--- config.mk ---
export PLATFORM = asap7
export DESIGN_NAME = gcd_dispatch
export DESIGN_NICKNAME = d
export VERILOG_FILES = /design/src/rtl/gcd_dispatch.sv
export SDC_FILE = /design/constraint.sdc
export NUM_CORES = 1
export LEC_CHECK = 0
export ABC_AREA = 0
export BUFFER_PORTS_ARGS = -buffer_cell BUFx3_ASAP7_75t_R
export CAP_MARGIN = 10
export CORE_AREA = 1 1 16.8 10.8
export CORNER = BC
export CTS_CLUSTER_DIAMETER = 30
export CTS_CLUSTER_SIZE = 14
export DETAILED_ROUTE_END_ITERATION = 6
export DIE_AREA = 0 0 17.8 11.8
export PLACE_DENSITY = 0.77
export SYNTH_ARGS = -nofsm -noshare
export SYNTH_HDL_FRONTEND = slang
export SYNTH_SLANG_ARGS = --single-unit
--- constraint.sdc ---
# times in ps, capacitances in fF
create_clock -name clk -period 335 [get_ports clk]
set_input_delay 33.5 -clock clk [delete_from_list [all_inputs] [get_ports clk]]
set_output_delay 33.5 -clock clk [all_outputs]
set_load 2 [all_outputs]
--- src/rtl/gcd_dispatch.sv ---
// Job dispatcher for a sequential GCD core: queues operand pairs in a small FIFO,
// launches one job at a time and holds each result until the consumer acknowledges it.
module gcd_dispatch #(
  parameter int WIDTH = 8,
  parameter int DEPTH = 4
) (
  input  logic             clk,
  input  logic             rst,
  input  logic [WIDTH-1:0] a_in,
  input  logic [WIDTH-1:0] b_in,
  input  logic             push,
  output logic             full,
  output logic             overflow,
  output logic [WIDTH-1:0] a_out,
  output logic [WIDTH-1:0] b_out,
  output logic             start_out,
  input  logic [WIDTH-1:0] gcd_in,
  input  logic             done_in,
  output logic [WIDTH-1:0] res,
  output logic             res_valid,
  input  logic             res_ack,
  output logic [7:0]       jobs_done
);

  localparam int PW = $clog2(DEPTH);
  localparam int CW = $clog2(DEPTH + 1);

  typedef enum logic [1:0] {IDLE, RUN, HOLD} state_t;

  state_t               state;
  state_t               next_state;
  logic [2*WIDTH-1:0]   mem [DEPTH];
  logic [PW-1:0]        rd_ptr;
  logic [PW-1:0]        wr_ptr;
  logic [CW-1:0]        count;
  logic                 empty;
  logic                 do_pop;
  logic                 do_push;
  logic                 is_bypass;
  logic [WIDTH-1:0]     head_a;
  logic [WIDTH-1:0]     head_b;

  assign full      = (count == CW'(DEPTH));
  assign empty     = (count == '0);
  assign {head_a, head_b} = mem[rd_ptr];
  assign is_bypass = (head_a == '0) || (head_b == '0);
  assign do_pop    = (state == IDLE) && !empty && !res_valid;
  // A simultaneous pop frees the head slot, so a push at full still fits.
  assign do_push   = push && (!full || do_pop);

  always_ff @(posedge clk) begin
    if (do_push) begin
      mem[wr_ptr] <= {a_in, b_in};
    end
  end

  always_ff @(posedge clk) begin
    if (rst) begin
      rd_ptr   <= '0;
      wr_ptr   <= '0;
      count    <= '0;
      overflow <= 1'b0;
    end else begin
      if (do_push) begin
        wr_ptr <= wr_ptr + 1'b1;
      end
      if (do_pop) begin
        rd_ptr <= rd_ptr + 1'b1;
      end
      case ({do_push, do_pop})
        2'b10:   count <= count + 1'b1;
        2'b01:   count <= count - 1'b1;
        default: count <= count;
      endcase
      if (push && !do_push) begin
        overflow <= 1'b1;
      end
    end
  end

  always_ff @(posedge clk) begin
    if (rst) begin
      state <= IDLE;
    end else begin
      state <= next_state;
    end
  end

  // Jobs with a zero operand skip the core and go straight to HOLD.
  always_comb begin
    next_state = state;
    case (state)
      IDLE: begin
        if (do_pop) begin
          next_state = is_bypass ? HOLD : RUN;
        end
      end
      RUN: begin
        if (done_in) begin
          next_state = HOLD;
        end
      end
      HOLD: begin
        if (res_valid && res_ack) begin
          next_state = IDLE;
        end
      end
      default: next_state = IDLE;
    endcase
  end

  always_comb begin
    start_out = (state == RUN);
  end

  always_ff @(posedge clk) begin
    if (rst) begin
      a_out     <= '0;
      b_out     <= '0;
      res       <= '0;
      res_valid <= 1'b0;
      jobs_done <= '0;
    end else begin
      if (do_pop) begin
        a_out <= head_a;
        b_out <= head_b;
        if (is_bypass) begin
          res       <= (head_a == '0) ? head_b : head_a;
          res_valid <= 1'b1;
        end
      end
      if ((state == RUN) && done_in) begin
        res       <= gcd_in;
        res_valid <= 1'b1;
      end
      if ((state == HOLD) && res_valid && res_ack) begin
        res_valid <= 1'b0;
        jobs_done <= jobs_done + 8'd1;
      end
    end
  end

endmodule
==> results of run 1 <==
-- kinds of logic after synthesis --
group	after synthesis
buffers and inverters	87
XOR/XNOR	5
flip-flops	109
AND/OR/NAND/NOR	214
AO/OA/AOI/OAI	187
-- layout make-up --
type	count	area (um^2)	area share, %
tap	72	2.10	2.31
timing repair buffer	91	7.77	8.54
sequential	109	31.8	34.9
clock inverter	5	0.685	0.753
multi-input combinational	406	45.0	49.5
clock buffer	11	1.39	1.52
inverter	49	2.22	2.44
-- cell usage in the layout, fill, tap and decap left out, types with 21 or more instances in the layout --
master	instances
BUFx2	21
INVx1	47
OA211x2	25
BUFx3	68
NOR2x1	70
AOI211x1	28
AO211x2	28
DFFHQNx1	109
AO21x1	68
NAND2x1	31
AND2x2	48
OA21x2	24
-- cell usage after synthesis, drive strengths merged --
cell and n:
DFFHQN 109, NOR2 70, AO21 69, INV 49
AND2 48, BUF 38, NAND2 31, AO211 28
AOI211 28, OA211 25, OA21 24, AND3 16
OR3 16, OR4 11, AND4 9, OR2 6
OR5 6, OA31 4, OAI21 4, XNOR2 4
AO221 2, AND5 1, AO22 1, AO32 1
AOI21 1, XOR2 1
-- how the worst max path moves through the flow --
stage	from	endpoint	slack, ps	depth (start not counted)
after floorplan	register	res_valid$_SDFFE_PP0P_	107	9
after global placement	register	res[3]$_SDFFE_PP0P_	72	7
after detailed placement	register	res_valid$_SDFFE_PP0P_	67	7
after CTS	register	res[3]$_SDFFE_PP0P_	70	7
after global routing	register	res[6]$_SDFFE_PP0P_	58	6
final	register	res[6]$_SDFFE_PP0P_	63	6
-- flip-flops by register name, indices dropped and copies added (netlist names), named ones only --
register,flops
res_valid,1
state,2
wr_ptr,2
res,8
mem,64
b_out,8
a_out,8
overflow,1
jobs_done,8
count,3
rd_ptr,2
-- worst min-delay path, cell delays in order --
cell,delay (ps)
BUFx2,11
BUFx3,12
OAI21x1,7
AOI211x1,7
-- stage by stage --
stage | std cells | hold slack [ps] | power, mW | utilization (%) | area [um^2]
floorplan | 602 | 28.2 | 2.24 | - | 82.5
global placement | 706 | 40.8 | 2.39 | 57.0 | 87.4
detailed placement | 706 | 40.8 | 2.42 | 57.0 | 87.4
CTS | 742 | 0.785 | 2.70 | 59.3 | 90.9
global route | 743 | 3.77 | 2.79 | 59.4 | 91.0
finish | 743 | 5.98 | 2.70 | 59.4 | 91.0
-- metal layers --
layer  up-vias  global-route usage, %
M7           -                      0
M6           0                      0
M5           0                   2.25
M4          46                   2.72
M3         308                   16.8
M2        2950                   24.1
M1        2222                      -
-- report_power, final --
part           internal, mW  switching, mW  total, mW
combinational         0.704          0.679       1.38
sequential            0.851          0.173       1.02
clock                 0.117          0.173      0.290
total                  1.67           1.02       2.70
==> impl_metrics.json, run 1 <==
{
  "outcome": "completed",
  "grt_max_degree": 53,
  "wl_m2_um": 677,
  "path_class": "register to register",
  "nNetsFinal": 695,
  "path_common_cell": "AOI211x1",
  "gr-usage-all-layers_pct": 9.37,
  "p_leak_nw": 54.2,
  "synthAdderAreaFrac_pct": 0,
  "clock_latency_ps": 51,
  "netlist.top_cell.by_area": "DFFHQNx1",
  "critPathBufInv": 1,
  "drc_errors": 0,
  "rr_endpoint": "res[6]$_SDFFE_PP0P_",
  "hold_buffers": 20,
  "synth_comb_area_leader": "compound AO/OA/AOI/OAI gates",
  "hold_path_depth": 4,
  "io_buffer_count": 64,
  "setup_violations": 0,
  "crit_path_top_delay_cell": "DFFHQNx1",
  "synth_top_area_share_pct": 38.5,
  "std_cell_rows": 36,
  "cap_violations": 0,
  "cp_max_fo": 52,
  "dp_slack_ps": 67.4,
  "synth-simple-area-share_pct": 23.5,
  "drv_slew": 0,
  "synth_area_um2": 82.5,
  "required_ps": 375,
  "ir_drop_mv": 8.94,
  "fmax_mhz": 3680,
  "die_w_um": 17.8,
  "root_buffer": "BUFx4",
  "dr.first_iter.drc_count": 119,
  "routedWlPerCell_um": 2.13,
  "grt_overflow": 0,
  "n_fill_cell": 721,
  "yosys_warnings": 1,
  "min_to": "res[2]$_SDFFE_PP0P_",
  "vias_per_cell": 7.44,
  "clockBufferDepth": 2,
  "die_h_um": 11.8,
  "first_global_vias": 5112,
  "tns_ps": 0,
  "hp-class": "primary input to register",
  "cp.arrival_ps": 312,
  "drt.antenna.violating_nets": 0,
  "r2r_cells": 6,
  "critPathLaunchType": "register",
  "ys_types": 33,
  "critical-path-top-delay-family": "compound AO/OA/AOI/OAI gates",
  "synth.area.top_cells": "DFFHQNx1 39%, AO211x2 7.9%, NOR2x1 7.4%",
  "fin_crit_sh_pct": 81.1,
  "ys_seq_area_share_pct": 38.5,
  "num_io_pins": 65,
  "cts_tree": "done",
  "first_pass_iters": 4,
  "cts.sinks": 109,
  "p_per_area_mw_per_mm2": 29600,
  "cts_buffers": 9,
  "min_from": "gcd_in[2]",
  "hold_viol": 0,
  "coreArea_um2": 153,
  "die_area_um2": 210,
  "yosys_register_bits": 109,
  "cp_cell_sequence": "INVx5 -> AOI211x1 -> OR4x1 -> OR5x1 -> AO21x2 -> AOI211x1",
  "wirelength_mm": 1.58,
  "synth.avg_cell_area_um2": 0.137,
  "r2r_slack_ps": 63,
  "post-route-min-period_ps": 272,
  "slew-limit-headroom_pct": 61.9,
  "finalWeightedCongestion": 0.579,
  "finalWorstSetupSlack_ps": 63.4,
  "finClkSkew_ps": 3.61,
  "synth-xor-area-share_pct": 0.972,
  "wl_m4_um": 169,
  "critPathMaxStageDelay_ps": 50,
  "syn_to_final_growth_pct": 10.3,
  "cp-end-kind": "register",
  "worst_pin_slew_ps": 122,
  "synth_compound_area_share_pct": 30.1,
  "drive_gt1_share_pct": 37.4,
  "post_cts_resized": 0,
  "dp_hpwl_mm": 1.18,
  "syn_nets": 631,
  "rsz0062_at_grt": "no",
  "dr_wl_m3_um": 696,
  "start_util_pct": 53.8,
  "cts_setup_buffers": 0,
  "top_layer": "M5",
  "cts.clk_slew.worst_paths_ps": 23,
  "diodes": 0,
  "h-tree-depth": 3,
  "synth_cells": 602,
  "grt_first_pass_wirelength_mm": 2.54,
  "num_vias": 5526
}
Power figures use the tool's default switching activity.
==> run 2: changes to the inputs <==
--- a/config.mk
+++ b/config.mk
@@ -5,15 +5,15 @@
 export SDC_FILE = /design/constraint.sdc
 export NUM_CORES = 1
 export LEC_CHECK = 0
-export ABC_AREA = 0
+export ABC_AREA = 1
 export BUFFER_PORTS_ARGS = -buffer_cell BUFx3_ASAP7_75t_R
 export CAP_MARGIN = 10
-export CORE_AREA = 1 1 16.8 10.8
+export CORE_AREA = 1 1 16.9 10.8
 export CORNER = BC
 export CTS_CLUSTER_DIAMETER = 30
 export CTS_CLUSTER_SIZE = 14
 export DETAILED_ROUTE_END_ITERATION = 6
-export DIE_AREA = 0 0 17.8 11.8
+export DIE_AREA = 0 0 17.9 11.8
 export PLACE_DENSITY = 0.77
 export SYNTH_ARGS = -nofsm -noshare
 export SYNTH_HDL_FRONTEND = slang
==> constraint.sdc (replaced) <==
# times in ps, capacitances in fF
create_clock -name clk -period 235 [get_ports clk]
set_input_delay 23.5 -clock clk [delete_from_list [all_inputs] [get_ports clk]]
set_output_delay 23.5 -clock clk [all_outputs]
set_load 2 [all_outputs]
==> run 2 against run 1 <==
  * The run now ends with negative setup slack unresolved
  * Combinational power is 53% higher
  * Final area grew 6.9%
  * Sequential power is 34% higher
  * Largest power group unchanged
  * Cell count increased by 12%
  * Clock-buffer cell count decreased by 1
  * Clock power grew 60%
  * Power rose by 47%
  * First-iteration DRC count shrank 25%
  * Worst setup slack got worse by 72 ps
==> impl_metrics.json, run 2 <==
{
  "die_h_um": 11.8,
  "fin_cells": 833,
  "vias_per_cell": 6.75,
  "hold_viol": 0,
  "finalWeightedCongestion": 0.547,
  "dp.cells": 762,
  "cap_violations": 0,
  "syn_nets": 650,
  "yosys_register_bits": 109,
  "drive_gt1_share_pct": 42.4,
  "gr-usage-all-layers_pct": 9.08,
  "path_class": "register to register",
  "cts.clk_slew.worst_paths_ps": 26,
  "die_w_um": 17.9,
  "synth_commonest_cells": "109 x DFFHQNx1, 106 x NOR2x1, 104 x OA21x2",
  "cts_tree": "done",
  "cts_buffers": 9,
  "ys_seq_area_share_pct": 39.7,
  "dp_slack_ps": -1.50,
  "ys_types": 25,
  "ys.flop_type": "DFFHQNx1",
  "worst_pin_slew_ps": 80.4,
  "violations": "negative setup slack",
  "p_leak_nw": 64.5,
  "synth_top_area_share_pct": 39.7,
  "drt.antenna.violating_nets": 0,
  "slew-limit-headroom_pct": 74.9,
  "n_fill_cell": 745,
  "grt_overflow": 0,
  "std_cell_rows": 36,
  "hp-class": "primary input to register",
  "r2r_cells": 12,
  "drc_errors": 0,
  "rr_endpoint": "res[5]$_SDFFE_PP0P_",
  "num_io_pins": 65,
  "finalWorstSetupSlack_ps": -8.29,
  "cts.sinks": 109,
  "required_ps": 274,
  "synth.avg_cell_area_um2": 0.129,
  "clockBufferDepth": 2,
  "start_util_pct": 52.1,
  "cp-end-kind": "register",
  "dp_hpwl_mm": 1.10,
  "grt_max_degree": 33,
  "worstSetupEndpoint": "res[5]$_SDFFE_PP0P_",
  "drv_slew": 0,
  "clock_latency_ps": 53,
  "io_buffer_count": 64,
  "syn_to_final_growth_pct": 21.5,
  "rsz0062_at_grt": "yes",
  "setup_violations": 12,
  "synth.area.top_cells": "DFFHQNx1 40%, OA21x2 13%, NOR2x1 12%",
  "ir_drop_mv": 15.6,
  "h-tree-depth": 3,
  "post-route-min-period_ps": 243,
  "dr.first_iter.drc_count": 89,
  "final_cell_mix": "107 x DFFHQNx1, 104 x NOR2x1, 104 x OA21x2, 96 x NAND2x1, 95 x BUFx3",
  "wirelength_mm": 1.54,
  "ys_async_sr_fraction_pct": 0,
  "grt_first_pass_wirelength_mm": 2.50,
  "final_common_cell": "DFFHQNx1",
  "top_register": "mem",
  "yosysMostFrequentCell": "DFFHQNx1",
  "die_area_um2": 211,
  "design_area_um2": 97.3,
  "coreArea_um2": 154,
  "synth_area_um2": 80.1,
  "first_pass_iters": 3,
  "post_dp_cell_area_um2": 88.3,
  "nNetsFinal": 785,
  "synth_cells": 621,
  "critPathLaunchType": "register",
  "num_vias": 5622,
  "diodes": 0,
  "r2r_slack_ps": -8,
  "largest_reg_flops": 64,
  "yosys_warnings": 1,
  "p_per_area_mw_per_mm2": 40600,
  "routedWlPerCell_um": 1.85,
  "finClkSkew_ps": 5.52,
  "first_global_vias": 5321,
  "fin_crit_sh_pct": 104,
  "cp.arrival_ps": 283,
  "cp_max_fo": 8,
  "fmax_mhz": 4110,
  "netlist.top_cell.by_area": "DFFHQNx1",
  "root_buffer": "BUFx4",
  "post-route-util_pct": 63.3,
  "outcome": "finished, violations left"
}
==> run 2: worst max-delay path, cell delays in order, from the launching register on <==
cell      delay (ps)
DFFHQNx2          55
BUFx6f            21
BUFx12f           14
OAI21x1           12
NOR2x1             9
NOR2x1            13
NOR2x1            14
NAND2x1           12
NOR2x1            12
OAI21x1           16
BUFx6f            22
NAND3x1           11
AOI21x1            9
==> run 2: cell families after synthesis <==
group                     synth area share [%]
and+or+nand+nor                           29.5
DFF                                       39.7
buffers and inverters                     7.59
AOI/OAI and AO/OA                         22.8
xor gates and xnor gates                 0.400
==> run 2: cell type report <==
type	instances	area, um^2	share of cell area, %
multi-input combinational	425	43.2	44.4
sequential	109	31.8	32.7
inverter	54	2.54	2.61
clock inverter	6	1.60	1.65
tap	72	2.10	2.16
clock buffer	10	1.36	1.39
timing repair buffer	157	14.7	15.1
==> run 2: report_power, final <==
group	internal [mW]	leakage, nW	total, mW	switching [mW]
registers	1.16	16.4	1.37	0.210
logic	1.05	46.2	2.11	1.06
clock network	0.181	1.83	0.465	0.285
total	2.39	64.5	3.95	1.56
==> run 2: worst min path at each step <==
stage	startpoint	endpoint	cells after the start	slack, ps
after global placement	jobs_done[5]$_SDFFE_PP0P_	jobs_done[5]$_SDFFE_PP0P_	1	42
after global routing	done_in	state[0]$_SDFFE_PP0P_	5	2
after floorplan	b_in[0]	mem[0][0]$_DFFE_PP_	1	29
after CTS	gcd_in[6]	res[6]$_SDFFE_PP0P_	5	1
final	done_in	state[0]$_SDFFE_PP0P_	5	2
after detailed placement	a_in[1]	mem[3][9]$_DFFE_PP_	2	42
==> run 2: timing repair <==
item | 4_1_cts | 5_1_grt
endpoints found under the hold margin | 75 | 1
setup buffers | 6 | 1
endpoints found under the setup margin | 10 | 11
gates resized for setup | 17 | 8
gates cloned | 4 | 0
pin swaps | 9 | 6
hold buffers | 43 | 1
==> run 2: stage by stage <==
| stage | power (mW) | TNS [ps] | hold slack (ps) |
|---|---|---|---|
| CTS | 3.92 | -1.05 | 1.16 |
| detailed placement | 3.35 | -2.95 | 42.3 |
| floorplan | 2.99 | -62.5 | 29.1 |
| global placement | 3.33 | 0 | 41.8 |
| global route | 4.08 | -114 | 1.64 |
| finish | 3.95 | -55.5 | 2.30 |
==> run 2: layer usage <==
metal	vias up	track usage, %	wire length [um]
M7	-	0	0
M6	0	0	0
M5	0	1.43	28
M4	48	2.52	126
M3	269	17.2	707
M2	3060	23.1	677
M1	2245	-	-
==> run 3: changes to the inputs <==
--- a/config.mk
+++ b/config.mk
@@ -15,6 +15,7 @@
 export DETAILED_ROUTE_END_ITERATION = 6
 export DIE_AREA = 0 0 17.9 11.8
 export PLACE_DENSITY = 0.77
+export REMOVE_ABC_BUFFERS = 1
 export SYNTH_ARGS = -nofsm -noshare
 export SYNTH_HDL_FRONTEND = slang
 export SYNTH_SLANG_ARGS = --single-unit
==> run 3 against run 2 <==
  * The flow still finishes with violations (negative setup slack)
  * Register-to-register slack gained 4 ps
  * Power is 3.3% lower
  * Final area down 2.7%
  * Cell count decreased by 0.24%
  * Critical endpoint is now res[1]$_SDFFE_PP0P_
  * Largest cell class unchanged
  * Highest routed layer unchanged
==> impl_metrics.json, run 3 (same netlist as run 2, synthesis figures left out) <==
{
  "outcome": "finished, violations left",
  "violations": "negative setup slack",
  "cp.arrival_ps": 278,
  "multiInputGateArea_um2": 42.4,
  "finalWeightedCongestion": 0.567,
  "coreArea_um2": 154,
  "num_vias": 5578,
  "start_util_pct": 52.1,
  "hold_viol": 0,
  "die_area_um2": 211,
  "grt_max_degree": 33,
  "drt.antenna.violating_nets": 0,
  "num_io_pins": 65,
  "setup_violations": 8,
  "drive_gt1_share_pct": 41.4,
  "post-route-min-period_ps": 239,
  "vias_per_cell": 6.71,
  "routedWlPerCell_um": 1.86,
  "cts_buffers": 9,
  "first_global_vias": 5205,
  "r2r_slack_ps": -4,
  "p_per_area_mw_per_mm2": 40400,
  "fmax_mhz": 4180,
  "clockBufferDepth": 2,
  "final_common_cell": "DFFHQNx1",
  "critPathLaunchType": "register",
  "cp_cell_sequence": "INVx6 -> BUFx6f -> NOR2x1 -> NOR2x1 -> NOR2x2 -> NOR2x2 -> NAND2x2 -> NOR2x2 -> OAI21x1 -> BUFx3 -> NAND2x2 -> NAND2x1 -> AOI21x1",
  "grt_overflow": 0,
  "ff_latch_area_um2": 31.8,
  "wirelength_mm": 1.55,
  "first_pass_iters": 4,
  "final_cell_mix": "107 x DFFHQNx1, 106 x NOR2x1, 104 x OA21x2, 103 x BUFx3, 96 x NAND2x1",
  "path_class": "register to register",
  "finClkSkew_ps": 4.26,
  "io_buffer_count": 64,
  "worst_pin_slew_ps": 57.2,
  "cp-end-kind": "register",
  "largest_reg_flops": 64,
  "dr.first_iter.drc_count": 80,
  "gr-usage-all-layers_pct": 9.07,
  "syn_to_final_growth_pct": 18.1,
  "finalWorstSetupSlack_ps": -4.10,
  "drc_errors": 0,
  "die_h_um": 11.8,
  "cap_violations": 0,
  "drv_slew": 0,
  "cts.clk_slew.worst_paths_ps": 24,
  "die_w_um": 17.9,
  "required_ps": 274,
  "grt_first_pass_wirelength_mm": 2.49,
  "critPathMaxStageDelay_ps": 56,
  "ir_drop_mv": 13.2,
  "cts_tree": "done",
  "h-tree-depth": 3,
  "nNetsFinal": 783,
  "p_leak_nw": 61.9,
  "clock_latency_ps": 52,
  "cts.sinks": 109,
  "dp_hpwl_mm": 1.13,
  "cp_max_fo": 8,
  "path_common_cell": "NOR2x2",
  "top_register": "mem",
  "crit_path_top_delay_cell": "DFFHQNx2",
  "slew-limit-headroom_pct": 82.1,
  "total_power_mw": 3.82,
  "fin_crit_sh_pct": 102,
  "diodes": 0,
  "rsz0062_at_grt": "yes",
  "hp-class": "primary input to register",
  "fin_hold_ws_ps": 1.04,
  "tns_ps": -16.5,
  "std_cell_rows": 36,
  "post-route-util_pct": 61.5,
  "n_fill_cell": 796,
  "root_buffer": "BUFx4"
}
[run 3: changes by cell type in the layout (fill, tap and decap cells not counted)]
cell / change
BUFx6f: -3
NAND3x2: -5
CKINVDCx6p67: -2
NAND3x1: +5
CKINVDCx8: -1
INVx6: +2
INVx8: -2
BUFx3: +8
NOR2x2: -2
BUFx2: -1
BUFx12: +1
BUFx12f: -5
NOR2x1: +2
INVx3: +1
[run 3: area by class of cell]
| class | count | share of cell area [%] |
|---|---|---|
| multi-input combinational | 425 | 44.8 |
| sequential | 109 | 33.6 |
| timing repair buffer | 155 | 14.3 |
| inverter | 54 | 2.65 |
| tap | 72 | 2.22 |
| clock buffer | 12 | 1.76 |
| clock inverter | 4 | 0.663 |
[run 3: per-layer routing]
metal | global-route usage, % | up-vias | routed length [um]
M3 | 17.1 | 282 | 711
M7 | 0 | - | 0
M5 | 1.99 | 0 | 38
M6 | 0 | 0 | 0
M2 | 22.9 | 3000 | 669
M4 | 2.35 | 50 | 127
M1 | - | 2246 | -
[run 3: stage by stage]
step           instance area (um^2)  worst slack [ps]  cells
6_report                       94.6             -4.10    831
5_1_grt                        94.6             -9.44    831
4_1_cts                        93.9              1.32    824
3_5_place_dp                   88.6             0.132    766
3_3_place_gp                   88.6              4.03    766
2_1_floorplan                  76.5              -159    587
[run 3: final timing paths]
path                            cells after the start                   endpoint                      start
worst max-delay path                               13        res[1]$_SDFFE_PP0P_                   register
worst min-delay path                                5        res[7]$_SDFFE_PP0P_                  gcd_in[7]
worst max register to register                     13        res[1]$_SDFFE_PP0P_                   register
worst min register to register                      1  jobs_done[5]$_SDFFE_PP0P_  jobs_done[5]$_SDFFE_PP0P_
[run 3: repair_timing]
item,CTS,global route
pin swaps,0,1
resized for setup,1,2
endpoints found under the hold margin,75,0
setup buffers,0,6
setup endpoints to repair,2,10
hold buffers,42,0
gates cloned,0,1
[run 3: power breakdown]
group,internal (mW),switching (mW)
registers,1.16,0.210
logic,0.978,1.02
clock network,0.198,0.254
[run 3: critical path: cells and delay by family (launching register included)]
family | cells | cell delay (ps)
flops | 1 | 56
buf+inv | 3 | 50
compound gates | 2 | 23
simple gates | 8 | 91
